**config.mk**
```make
export PLATFORM = ihp-sg13g2
export DESIGN_NAME = imm_gen_pipe
export DESIGN_NICKNAME = d
export VERILOG_FILES = /design/src/rtl/rv_pkg.sv /design/src/rtl/imm_decode.sv /design/src/rtl/imm_gen_pipe.sv
export SDC_FILE = /design/constraint.sdc
export NUM_CORES = 1
export LEC_CHECK = 0
export ABC_CLOCK_PERIOD_IN_PS = 3800
export BUFFER_PORTS_ARGS = -buffer_cell sg13g2_buf_2
export CAP_MARGIN = 0
export CORE_MARGIN = 30
export CORE_UTILIZATION = 60
export CTS_CLUSTER_SIZE = 5
export DETAILED_ROUTE_END_ITERATION = 10
export GPL_TIMING_DRIVEN = 0
export PLACE_DENSITY = 0.95
export SKIP_LAST_GASP = 1
export SYNTH_ARGS = -nofsm -noshare
export SYNTH_HDL_FRONTEND = slang
export SYNTH_SLANG_ARGS = --single-unit
```
**constraint.sdc**
```tcl
create_clock -name clk -period 3.8 [get_ports clk]
set_input_delay 0.19 -clock clk [delete_from_list [all_inputs] [get_ports clk]]
set_output_delay 0.19 -clock clk [all_outputs]
set_load 0.005 [all_outputs]
```
**src/rtl/rv_pkg.sv**
```systemverilog
// Shared RISC-V decode definitions: instruction format codes, major opcodes and
// field positions that do not depend on XLEN.
package rv_pkg;

  typedef enum logic [2:0] {
    FMT_NONE = 3'd0,
    FMT_I    = 3'd1,
    FMT_S    = 3'd2,
    FMT_B    = 3'd3,
    FMT_U    = 3'd4,
    FMT_J    = 3'd5,
    FMT_SH   = 3'd6
  } fmt_t;

  localparam logic [6:0] OP_IMM   = 7'b0010011;
  localparam logic [6:0] OP_IMM32 = 7'b0011011;
  localparam logic [6:0] LOAD     = 7'b0000011;
  localparam logic [6:0] JALR     = 7'b1100111;
  localparam logic [6:0] STORE    = 7'b0100011;
  localparam logic [6:0] BRANCH   = 7'b1100011;
  localparam logic [6:0] LUI      = 7'b0110111;
  localparam logic [6:0] AUIPC    = 7'b0010111;
  localparam logic [6:0] JAL      = 7'b1101111;

  localparam int OPC_MSB   = 6;
  localparam int F3_MSB    = 14;
  localparam int F3_LSB    = 12;
  localparam int SHAMT_LSB = 20;

  localparam logic [2:0] F3_SLL = 3'b001;
  localparam logic [2:0] F3_SRL = 3'b101;

endpackage

```
**src/rtl/imm_decode.sv**
```systemverilog
// Combinational immediate decoder: insn -> {imm, fmt}, zero latency, no flow control.
// Shift-immediates return a zero-extended shamt so funct7/funct6 never reach the immediate.
module imm_decode
  import rv_pkg::*;
#(
  parameter int XLEN = 64
) (
  input  logic [31:0]     insn,
  output logic [XLEN-1:0] imm,
  output fmt_t            fmt
);

  logic [6:0]  op;
  logic [2:0]  f3;
  logic [31:0] imm32;
  logic [5:0]  shamt;
  logic        is_shift;

  assign op       = insn[OPC_MSB:0];
  assign f3       = insn[F3_MSB:F3_LSB];
  assign is_shift = (op == OP_IMM || op == OP_IMM32) && (f3 == F3_SLL || f3 == F3_SRL);

  always_comb begin
    fmt   = FMT_NONE;
    imm32 = '0;
    shamt = '0;
    case (op)
      OP_IMM, OP_IMM32, LOAD, JALR: begin
        fmt   = FMT_I;
        imm32 = {{20{insn[31]}}, insn[31:20]};
      end
      STORE: begin
        fmt   = FMT_S;
        imm32 = {{20{insn[31]}}, insn[31:25], insn[11:7]};
      end
      BRANCH: begin
        fmt   = FMT_B;
        imm32 = {{19{insn[31]}}, insn[31], insn[7], insn[30:25], insn[11:8], 1'b0};
      end
      LUI, AUIPC: begin
        fmt   = FMT_U;
        imm32 = {insn[31:12], 12'b0};
      end
      JAL: begin
        fmt   = FMT_J;
        imm32 = {{11{insn[31]}}, insn[31], insn[19:12], insn[20], insn[30:21], 1'b0};
      end
      default: begin
        fmt   = FMT_NONE;
        imm32 = '0;
      end
    endcase

    // Only RV64 OP-IMM shifts carry a 6-bit shamt; word shifts and RV32 use 5 bits.
    if (is_shift) begin
      fmt = FMT_SH;
      if (op == OP_IMM && XLEN == 64) shamt = insn[SHAMT_LSB+5:SHAMT_LSB];
      else                            shamt = {1'b0, insn[SHAMT_LSB+4:SHAMT_LSB]};
      imm = XLEN'(shamt);
    end else begin
      imm = XLEN'($signed(imm32));
    end
  end

endmodule

```
**src/rtl/imm_gen_pipe.sv**
```systemverilog
// Immediate generator behind a 2-entry elastic buffer: 1-cycle latency, 1/cycle throughput.
// dinRetry rises only when both entries are full; the head holds steady while qRetry=1.
module imm_gen_pipe
  import rv_pkg::*;
#(
  parameter int XLEN      = 64,
  parameter bit PASS_INSN = 1'b1
) (
  input  logic            clk,
  input  logic            reset,
  input  logic [31:0]     insn,
  input  logic            dinValid,
  output logic            dinRetry,
  output logic [XLEN-1:0] q_imm,
  output logic [2:0]      q_fmt,
  output logic [31:0]     q_insn,
  output logic            qValid,
  input  logic            qRetry
);

  logic [XLEN-1:0] dec_imm;
  fmt_t            dec_fmt;

  imm_decode #(.XLEN(XLEN)) u_decode (
    .insn (insn),
    .imm  (dec_imm),
    .fmt  (dec_fmt)
  );

  logic [XLEN-1:0] buf_imm  [2];
  fmt_t            buf_fmt  [2];
  logic [31:0]     buf_insn [2];
  logic            wr_ptr;
  logic            rd_ptr;
  logic [1:0]      count;
  logic            push;
  logic            pop;

  assign push = dinValid && !dinRetry;
  assign pop  = qValid && !qRetry;

  always_ff @(posedge clk) begin
    if (reset) begin
      count  <= 2'd0;
      wr_ptr <= 1'b0;
      rd_ptr <= 1'b0;
    end else begin
      if (push) wr_ptr <= ~wr_ptr;
      if (pop)  rd_ptr <= ~rd_ptr;
      count <= count + 2'(push) - 2'(pop);
    end
  end

  // Payload storage needs no reset: the outputs are masked whenever count is zero.
  always_ff @(posedge clk) begin
    if (push) begin
      buf_imm[wr_ptr]  <= dec_imm;
      buf_fmt[wr_ptr]  <= dec_fmt;
      buf_insn[wr_ptr] <= PASS_INSN ? insn : 32'd0;
    end
  end

  assign qValid   = (count != 2'd0);
  assign dinRetry = (count == 2'd2);
  assign q_imm    = qValid ? buf_imm[rd_ptr] : '0;
  assign q_fmt    = qValid ? buf_fmt[rd_ptr] : FMT_NONE;
  assign q_insn   = qValid ? buf_insn[rd_ptr] : 32'd0;

endmodule
```
==> results of run 1 <==
logic make-up after synthesis:
| family | synth area share (%) |
|---|---|
| and+or+nand+nor | 18.1 |
| AOI/OAI and AO/OA | 13.8 |
| DFF | 53.3 |
| buffers and inverters | 8.61 |
| muxes | 5.98 |
| xor gates and xnor gates | 0.114 |
| other | 0.0569 |
flip-flops by register name, summed over array words and instances (netlist names), named ones only:
signal,count
rd_ptr,1
buf_insn,64
buf_fmt,6
count,2
buf_imm,64
wr_ptr,1
placed cells by master (no fill, tap or decap), types with 37 or more instances in the layout:
cell,n
tiehi,139
a21oi_1,72
nand2_1,149
o21ai_1,60
inv_1,57
buf_2,138
dfrbpq_1,139
buf_8,37
buf_1,125
nand2b_1,72
a22oi_1,47
mux2_1,41
power breakdown:
part	switching [W]	internal (W)
clock	0.000572	0.00126
combinational	0.000275	0.000203
sequential	0.0000836	0.00224
total	0.000930	0.00370
final cells by class:
cell class                      count  area [um^2]  share of cell area (%)
Clock buffer                       49         1500                    8.88
Timing Repair Buffer              187         1610                    9.52
Buffer                             92          849                    5.01
Inverter                           46          250                    1.48
Clock inverter                     11         59.9                   0.353
Sequential cell                   139         6810                    40.2
Tie cell                          139         1010                    5.95
Multi-Input combinational cell    505         4850                    28.6
metal layers:
metal / global-route usage (%) / up-vias / share of wire, %
Metal5: 0 / - / 0.23
Metal4: 2.13 / 29 / 13
Metal3: 16.8 / 686 / 39
Metal2: 31.9 / 3489 / 48
Metal1: - / 3325 / -
metrics by stage:
step           setup WS [ns]  total power, W  utilization, %  std cells
2_1_floorplan           2.28         0.00257               -        921
3_3_place_gp            1.74         0.00272            71.6       1052
3_5_place_dp            1.75         0.00277            73.5       1106
4_1_cts                 1.24         0.00460            81.0       1167
5_1_grt                 1.03         0.00474            81.1       1168
6_report                1.17         0.00463            81.1       1168
final timing paths:
path              slack [ns]              end
setup / recovery        1.17        q_imm[49]
hold / removal          0.05   buf_insn[0][0]
setup reg to reg        1.92  buf_insn[0][27]
hold reg to reg         0.29    buf_imm[0][7]
worst max-delay path, stage by stage (launching register included):
cell and delay, ns:
dfrbpq_1 0.18, buf_1 0.20, buf_1 0.20, buf_1 0.26, buf_1 0.20, buf_1 0.23
nand2_1 0.11, a21oi_1 0.19, buf_1 0.15, buf_1 0.15, buf_1 0.11, buf_2 0.09
==> reports/results.tsv, run 1 <==
stage	metric	value	unit
logic_synthesis	Yosys top cell by area	dfrbpq_1	
logic_synthesis	cells after synthesis	783	
logic_synthesis	Seq/Total Area, Yosys	53.3	%
place	IO Port Bufs	131	
die	die height	206	um
routing	Detailed Route WL	39.5	mm
timing	setup tns final	0	ns
clock_network	hold_buf cts	1	
timing	maximum clock rate	380	MHz
run_status	failing checks	max-fanout violations	
power	LEAKAGE	406	nW
global_routing	gr usage total	12.2	%
die	I/O pin total	137	
setup_path	startpoint types	flop	
hold_path	Worst Hold Class	in -> reg	
logic_synthesis	main flop type after synthesis	dfrbpq_1	
logic_synthesis	Yosys reg bits	139	
logic_synthesis	post-synth cell types	32	
timing	endpoints failing setup	0	
power	VDD IR max	0.00382	V
routing	DRT Metal2 WL	18.8	mm
logic_synthesis	Mapped Area	12800	um^2
logic_synthesis	Yosys warning total	1	
logic_synthesis	Yosys top cell area share	53.3	%
layout	fill count	682	
clock_network	clk buf depth	3	
routing	drt first pass iters	5	
clock_network	cts repair resizes	0	
routing	post-route ant nets	0	
setup_path	worst r2r src	count[1]	
hold_path	hold path depth	2	
timing	Fin Clk Skew	0.0119	ns
timing	pins over their fanout limit	1	
global_routing	largest net degree at the start of global routing	17	
clock_network	CTS Root Cell	buf_8	
power	cell area power density	273	nW/um^2
die	Initial Util	61.1	%
clock_network	CTS tree	built	
timing	final-report hold violation count	0	
routing	DR DRC count	0	
layout	Layout area overhead	32.7	%
routing	routed len/inst	33.8	um
timing	Final Max Tran Viols	0	
logic_synthesis	most frequent cell after synthesis	nand2_1	
global_routing	initial antenna violation count	0	
routing	via count	7529	
clock_network	Clock Latency Late Sink	0.37	ns
place	Placed Area	15300	um^2
clock_network	CTS H-Tree Depth	5	
routing	detailed-routed wire length on Metal4	5.25	mm
clock_network	Worst-path clk slew	0.03	ns
logic_synthesis	synth top area cells	dfrbpq_1, nand2_1, mux2_1	
place	HPWL after DPL	26.5	mm
global_routing	global-route wire length before repair	57.7	mm
logic_synthesis	Post-synth top cells	nand2_1, dfrbpq_1, a21oi_1, nand2b_1, buf_1	
clock_network	post-CTS setup buffer count	0	
hold_path	hold_sp	insn[0]	
layout	nets	1195	
timing	Worst slew margin	83.8	%
clock_network	TritonCTS buffer count	49	
setup_path	type of the worst setup path	reg -> out	
routing	drt via density	6.45	
die	die area	42400	um^2
place	routability cong.	0.514	
die	core footprint	20900	um^2
layout	Ant. Diodes	0	
routing	WL Metal3	15.3	mm
routing	Initial DRC Count	816	
setup_path	worst r2r path cells	9	
setup_path	CP max FO	8	
global_routing	GRT Residual Overflow	0	
layout	design area	16900	um^2
die	Die Wd	206	um
clock_network	number of clock sinks	139	
logic_synthesis	syn avg cell area	16.3	um^2
run_status	status	complete, but fails checks	
die	num rows	38	
setup_path	Worst setup EP type	primary output	
timing	post-route clock period utilization	69.3	%
setup_path	Worst EP required	3.61	ns
timing	RSZ-0062 raised after global routing	false	
global_routing	vias in the first global route	7254	
die	tap cells	0	
timing	Worst-Margin Slew	0.405	ns
timing	hold slack	0.0457	ns
layout	share of cells above drive strength 1	17.9	%
job	max_cap viols	0	
timing	min cycle time layout	2.63	ns
setup_path	Arrival @ worst endpoint	2.44	ns
No activity file was read; power rests on OpenSTA's default activity.
==> inputs of run 2 (changes only) <==
--- a/config.mk
+++ b/config.mk
@@ -5,15 +5,15 @@
 export SDC_FILE = /design/constraint.sdc
 export NUM_CORES = 1
 export LEC_CHECK = 0
-export ABC_CLOCK_PERIOD_IN_PS = 3800
+export ABC_CLOCK_PERIOD_IN_PS = 2700
 export BUFFER_PORTS_ARGS = -buffer_cell sg13g2_buf_2
 export CAP_MARGIN = 0
 export CORE_MARGIN = 30
-export CORE_UTILIZATION = 60
+export CORE_UTILIZATION = 56
 export CTS_CLUSTER_SIZE = 5
 export DETAILED_ROUTE_END_ITERATION = 10
 export GPL_TIMING_DRIVEN = 0
-export PLACE_DENSITY = 0.95
+export PLACE_DENSITY = 0.92
 export SKIP_LAST_GASP = 1
 export SYNTH_ARGS = -nofsm -noshare
 export SYNTH_HDL_FRONTEND = slang
==> constraint.sdc (replaced) <==
create_clock -name clk -period 2.7 [get_ports clk]
set_input_delay 0.135 -clock clk [delete_from_list [all_inputs] [get_ports clk]]
set_output_delay 0.135 -clock clk [all_outputs]
set_load 0.005 [all_outputs]
==> run 2 against run 1 <==
The run still ends with max-fanout violations unresolved; routed wire length rose by 1.9%; highest routed layer unchanged; global-route usage fell by 0.47 points; first-iteration DRC count rose by 11%; sequential share of layout area fell by 0.95 points; non-clock buffer count rose by 25; register-to-register slack got worse by 1.1 ns; clock skew barely moved; die area rose by 5.0%; utilization fell by 3.0 points; clock power rose by 42%; combinational power rose by 47%; critical path type unchanged; setup slack got worse by 0.94 ns.
==> reports/results.tsv, run 2 (synthesis gave the netlist of run 1 again) <==
stage	metric	value	unit	change
layout	Multi-input gate area	4850	um^2	unchanged
timing	RSZ-0062 raised after global routing	false		
clock_network	Worst-path clk slew	0.03	ns	about the same
setup_path	CP max FO	8		unchanged
power	sequential share of power	49.8	%	-0.4 points
layout	share of cells above drive strength 1	17.7	%	-0.21 points
timing	pins over their fanout limit	1		unchanged
routing	via count	7707		+2.4%
hold_path	Worst Hold Class	in -> reg		
clock_network	Clock Latency Late Sink	0.38	ns	about the same
global_routing	initial antenna violation count	0		unchanged
die	Die Wd	211	um	+2.5%
die	num rows	39		+2.6%
run_status	failing checks	max-fanout violations		
job	max_cap viols	0		unchanged
place	Post-Place Cells	1106		unchanged
routing	DR DRC count	0		unchanged
timing	Final Max Tran Viols	0		unchanged
timing	maximum clock rate	404	MHz	
place	IO Port Bufs	131		unchanged
timing	final-report hold violation count	0		unchanged
clock_network	CTS tree	built		
die	I/O pin total	137		unchanged
run_status	status	complete, but fails checks		
power	cell area power density	378	nW/um^2	+38%
global_routing	vias in the first global route	7304		+0.69%
setup_path	Worst EP required	2.57	ns	-1.04 ns
setup_path	Arrival @ worst endpoint	2.34	ns	-0.10 ns
die	tap cells	0		unchanged
layout	Final Core Density	78.1	%	-3.0 points
layout	most frequent cells in the layout	nand2_1, buf_2, dfrbpq_1, tiehi, buf_1		
place	routability cong.	0.517		+0.49%
die	Initial Util	57.5	%	-3.7 points
timing	Worst-Margin Slew	0.416	ns	+0.0106 ns
die	core footprint	22200	um^2	+6.4%
layout	register area	6810	um^2	unchanged
global_routing	gr usage total	11.8	%	-0.47 points
clock_network	number of clock sinks	139		unchanged
timing	hold slack	0.0298	ns	-0.0159 ns
layout	Layout area overhead	36.0	%	
clock_network	post-CTS setup buffer count	0		unchanged
power	Clock power frac	39.5	%	about the same
layout	Non-Filler Instances	1193		+2.1%
setup_path	type of the worst setup path	reg -> out		
timing	setup tns final	0	ns	unchanged
power	LEAKAGE	470	nW	+16%
setup_path	Worst setup EP type	primary output		
routing	WL Metal3	15.3	mm	+0.20%
layout	Ant. Diodes	0		unchanged
layout	nets	1220		+2.1%
power	Logic pwr share	10.7	%	+0.4 points
timing	Fin Clk Skew	0.0120	ns	+0.0000717 ns
routing	drt via density	6.46		+0.22%
global_routing	global-route wire length before repair	58.2	mm	+0.96%
power	switch share	20.3	%	+0.23 points
global_routing	largest net degree at the start of global routing	17		unchanged
routing	post-route ant nets	0		unchanged
clock_network	TritonCTS buffer count	49		unchanged
layout	largest registers	buf_imm x64, buf_insn x64, buf_fmt x6		
timing	endpoints failing setup	0		unchanged
layout	fill count	785		+15%
global_routing	GRT Residual Overflow	0		unchanged
timing	min cycle time layout	2.48	ns	
power	VDD IR max	0.00837	V	+120%
power	Power, Total	0.00656	W	+42%
power	sw power	0.00133	W	+43%
timing	post-route clock period utilization	91.7	%	
routing	detailed-routed wire length on Metal4	6.00	mm	+14%
place	HPWL after DPL	26.4	mm	-0.44%
clock_network	clk buf depth	3		unchanged
routing	Initial DRC Count	907		+11%
routing	drt first pass iters	5		unchanged
timing	Worst slew margin	83.4	%	-0.42 points
die	die area	44500	um^2	+5.0%
routing	routed len/inst	33.7	um	-0.26%
routing	Detailed Route WL	40.2	mm	+1.9%
clock_network	CTS H-Tree Depth	5		unchanged
layout	most common cell after layout, fill and taps aside	nand2_1		
die	die height	211	um	+2.5%
power	Cell Int Power	0.00523	W	+41%
setup_path	startpoint types	flop		
routing	DRT Metal2 WL	18.7	mm	-0.79%
clock_network	CTS Root Cell	buf_8		
run 2: cell count changes in the layout (fill, tap and decap cells not counted), sizes merged:
cell	change
dlygate4sd3	+25
run 2: cell type report:
cell class	count	share of cell area [%]
multi-input cells	505	27.9
clock inverters	11	0.345
repair buffers	212	11.7
plain buffers	92	4.89
tie cells	139	5.81
inverters	46	1.44
flip-flops and latches	139	39.2
clock buffers	49	8.67
run 2: worst max-delay path: stages (launching register included):
cell	delay (ns)
dfrbpq_1	0.17
buf_1	0.17
buf_1	0.16
buf_2	0.16
buf_1	0.17
buf_2	0.17
nand2_1	0.08
a21oi_1	0.14
buf_1	0.17
buf_1	0.18
buf_1	0.18
buf_1	0.12
buf_2	0.10
run 2: worst paths after layout:
check	start	end	slack [ns]	cells after the start
worst min register to register	buf_insn[1][3]	buf_insn[1][3]	0.28	2
worst max-delay path	flop	q_imm[35]	0.22	12
worst max register to register	count[0]	buf_insn[0][28]	0.79	9
worst min-delay path	qRetry	count[1]	0.03	5
run 2: per-layer routing:
| metal | global-route usage, % | vias to the layer above | share of wire [%] |
|---|---|---|---|
| Metal5 | 0.00776 | - | 0.49 |
| Metal2 | 29.9 | 3613 | 46 |
| Metal1 | - | 3372 | - |
| Metal3 | 16.1 | 697 | 38 |
| Metal4 | 2.90 | 25 | 15 |
run 2: metrics by stage:
step | setup WS, ns | area (um^2)
global route | 0.0782 | 17400
detailed placement | 0.601 | 15300
finish | 0.225 | 17400
floorplan | 1.24 | 13800
global placement | 0.713 | 15000
CTS | 0.156 | 17400
run 2: power groups by stage:
stage               Combinational [W]  Sequential (W)  Clock, W
finish                       0.000701         0.00327   0.00259
global route                 0.000754         0.00329   0.00268
CTS                          0.000666         0.00326   0.00254
detailed placement           0.000621         0.00327         0
global placement             0.000567         0.00326         0
floorplan                    0.000385         0.00324         0
run 2: timing repair:
| item | 4_1_cts | 5_1_grt |
|---|---|---|
| resized for setup | 0 | 2 |
| hold buffers | 27 | 0 |
| endpoints found under the setup margin | 0 | 15 |
| endpoints found under the hold margin | 76 | 0 |
==> inputs of run 3 (changes only) <==
--- a/config.mk
+++ b/config.mk
@@ -12,7 +12,6 @@
 export CORE_UTILIZATION = 56
 export CTS_CLUSTER_SIZE = 5
 export DETAILED_ROUTE_END_ITERATION = 10
-export GPL_TIMING_DRIVEN = 0
 export PLACE_DENSITY = 0.92
 export SKIP_LAST_GASP = 1
 export SYNTH_ARGS = -nofsm -noshare
==> run 3 against run 2 <==
Clock power hardly changed; register-to-register slack lost 0.08 ns; combinational power decreased by 8.6%; global-route usage is 1.2 points lower; critical endpoint is now q_imm[38]; the run still ends with max-fanout violations unresolved.
==> reports/results.tsv, run 3 (synthesis gave the netlist of run 1 again) <==
stage	metric	value	unit	change
run_status	status	complete, but fails checks		
run_status	failing checks	max-fanout violations		
setup_path	most used cell, CP	buf_1		
place	HPWL after DPL	22.6	mm	-14%
global_routing	largest net degree at the start of global routing	17		unchanged
global_routing	GRT Residual Overflow	0		unchanged
clock_network	CTS tree	built		
timing	pins over their fanout limit	1		unchanged
clock_network	post-CTS setup buffer count	0		unchanged
setup_path	Worst EP required	2.57	ns	about the same
clock_network	Worst-path clk slew	0.02	ns	about the same
place	Post-Place Cells	1037		-6.2%
die	num rows	39		unchanged
setup_path	CP max-delay cell	a21oi_1		
setup_path	CP peak stage delay	0.28	ns	+0.10 ns
place	pre-CTS setup slack	1.02	ns	+0.424 ns
routing	via count	7190		-6.7%
layout	most common cell after layout, fill and taps aside	nand2_1		
timing	final-report hold violation count	0		unchanged
global_routing	Metal3 usage	14.5	%	-1.6 points
hold_path	hold endpoint	buf_insn[1][7]		
place	routability cong.	0.520		+0.66%
timing	maximum clock rate	479	MHz	+19%
global_routing	initial antenna violation count	0		unchanged
power	Logic pwr share	9.9	%	-0.8 points
job	max_cap viols	0		unchanged
power	sequential share of power	50.6	%	+0.8 points
clock_network	clk buf depth	3		unchanged
timing	hold slack	0.0386	ns	+0.00881 ns
routing	detailed-routed wire length on Metal4	4.19	mm	-30%
die	Initial Util	57.5	%	unchanged
routing	drt first pass iters	4		-1
global_routing	global-route wire length before repair	53.4	mm	-8.3%
routing	WL Metal3	13.9	mm	-9.6%
routing	drt via density	6.39		-1.2%
power	VDD IR max	0.00532	V	-36%
layout	fill count	803		+2.3%
timing	setup tns final	0	ns	unchanged
routing	routed len/inst	32.4	um	-4.0%
global_routing	Metal4 GRT Util	1.57	%	-1.3 points
clock_network	TritonCTS buffer count	49		unchanged
global_routing	grt peak-use layer	Metal2		
clock_network	CTS Root Cell	buf_8		
die	die height	211	um	unchanged
power	Clock power frac	39.6	%	about the same
layout	Final Core Density	75.2	%	-2.9 points
timing	Final Max Tran Viols	0		unchanged
routing	post-route ant nets	0		unchanged
routing	DRT Metal2 WL	18.3	mm	-2.1%
timing	worst setup margin	0.612	ns	+0.387 ns
power	switch share	19.8	%	-0.56 points
die	die area	44500	um^2	unchanged
hold_path	hold_sp	insn[7]		
layout	Multi-input gate area	4850	um^2	unchanged
routing	Detailed Route WL	36.4	mm	-9.4%
power	sw power	0.00128	W	-3.9%
clock_network	hold_buf cts	27		unchanged
die	tap cells	0		unchanged
layout	register area	6810	um^2	unchanged
layout	nets	1153		-5.5%
power	LEAKAGE	501	nW	+6.6%
clock_network	Clock Latency Late Sink	0.38	ns	about the same
place	IO Port Bufs	136		+3.8%
timing	endpoints failing setup	0		unchanged
layout	largest registers	buf_imm x64, buf_insn x64, buf_fmt x6		
timing	Fin Clk Skew	0.0193	ns	+0.00731 ns
layout	share of cells above drive strength 1	17.2	%	-0.46 points
setup_path	Arrival @ worst endpoint	1.95	ns	-0.39 ns
setup_path	worst r2r src	count[0]		
timing	post-route clock period utilization	77.3	%	-14 points
die	core footprint	22200	um^2	unchanged
timing	Worst slew margin	74.9	%	-8.5 points
global_routing	Metal2 Usage GRT	27.9	%	-2.0 points
clock_network	cts repair resizes	0		unchanged
global_routing	vias in the first global route	6909		-5.4%
power	cell area power density	388	nW/um^2	+2.6%
setup_path	type of the worst setup path	reg -> out		
clock_network	number of clock sinks	139		unchanged
setup_path	worst reg2reg setup slack	0.71	ns	-0.08 ns
setup_path	Worst setup EP type	primary output		
routing	Initial DRC Count	716		-21%
timing	min cycle time layout	2.09	ns	-0.387 ns
layout	most frequent cells in the layout	nand2_1, dfrbpq_1, tiehi		
setup_path	startpoint types	flop		
layout	Non-Filler Instances	1126		-5.6%
setup_path	CP max FO	8		unchanged
hold_path	hold path depth	3		-2
die	Die Wd	211	um	unchanged
timing	RSZ-0062 raised after global routing	false		
setup_path	worst r2r path cells	9		unchanged
clock_network	CTS H-Tree Depth	5		unchanged
setup_path	reg2reg end	buf_imm[1][2]		
die	I/O pin total	137		unchanged
hold_path	Worst Hold Class	in -> reg		
setup_path	Critical Path, Cell by Cell	buf_1 > nand2b_1 > a21oi_1 > buf_1 > buf_1 > buf_1 > buf_2		
timing	Worst-Margin Slew	0.630	ns	+0.214 ns
routing	DR DRC count	0		unchanged
power	Cell Int Power	0.00520	W	-0.47%
layout	Ant. Diodes	0		unchanged
global_routing	gr usage total	10.6	%	-1.2 points
layout	Layout area overhead	30.9	%	
run 3: cell types whose count changed in the layout (fill, tap and decap cells not counted), sizes merged:
cell         before  now
dlygate4sd3      27   29
buf             326  257
run 3: how the worst max path moves through the flow:
stage	slack, ns	to	cells after the start
after detailed placement	1.02	buf_imm[0][19]	7
after global placement	1.10	buf_imm[1][19]	7
after floorplan	1.24	q_imm[32]	6
final	0.61	q_imm[38]	7
after global routing	0.50	q_imm[36]	7
after CTS	0.64	q_imm[36]	7
run 3: worst max-delay path, delay by kind of cell (launching register included):
family                 cells  cell delay (ns)
AND/OR/NAND/NOR            1             0.13
AO/OA/AOI/OAI              1             0.28
flip-flops                 1             0.25
buffers and inverters      5             0.93
run 3: per-layer routing:
metal,part of all wire [%],vias to the layer above
Metal1,-,3241
Metal3,38,581
Metal2,50,3354
Metal4,11,14
Metal5,0.21,-
run 3: final cells by class:
cell class	count	share of cell area (%)
flip-flops and latches	139	40.7
multi-input cells	505	29.0
repair buffers	237	13.4
clock buffers	49	9.00
tie cells	139	6.04
inverters	46	1.50
clock inverters	11	0.358
run 3: power by group through the flow:
| stage | clock network [W] | registers, W | logic (W) |
|---|---|---|---|
| 6_report | 0.00257 | 0.00328 | 0.000641 |
| 5_1_grt | 0.00266 | 0.00329 | 0.000696 |
| 4_1_cts | 0.00253 | 0.00327 | 0.000604 |
| 3_5_place_dp | 0 | 0.00328 | 0.000556 |
| 3_3_place_gp | 0 | 0.00327 | 0.000537 |
| 2_1_floorplan | 0 | 0.00324 | 0.000385 |
run 3: metrics by stage:
| step | power, W | instance area (um^2) |
|---|---|---|
| 4_1_cts | 0.00641 | 16700 |
| 3_3_place_gp | 0.00381 | 14700 |
| 3_5_place_dp | 0.00383 | 14700 |
| 2_1_floorplan | 0.00362 | 13800 |
| 5_1_grt | 0.00665 | 16700 |
| 6_report | 0.00648 | 16700 |
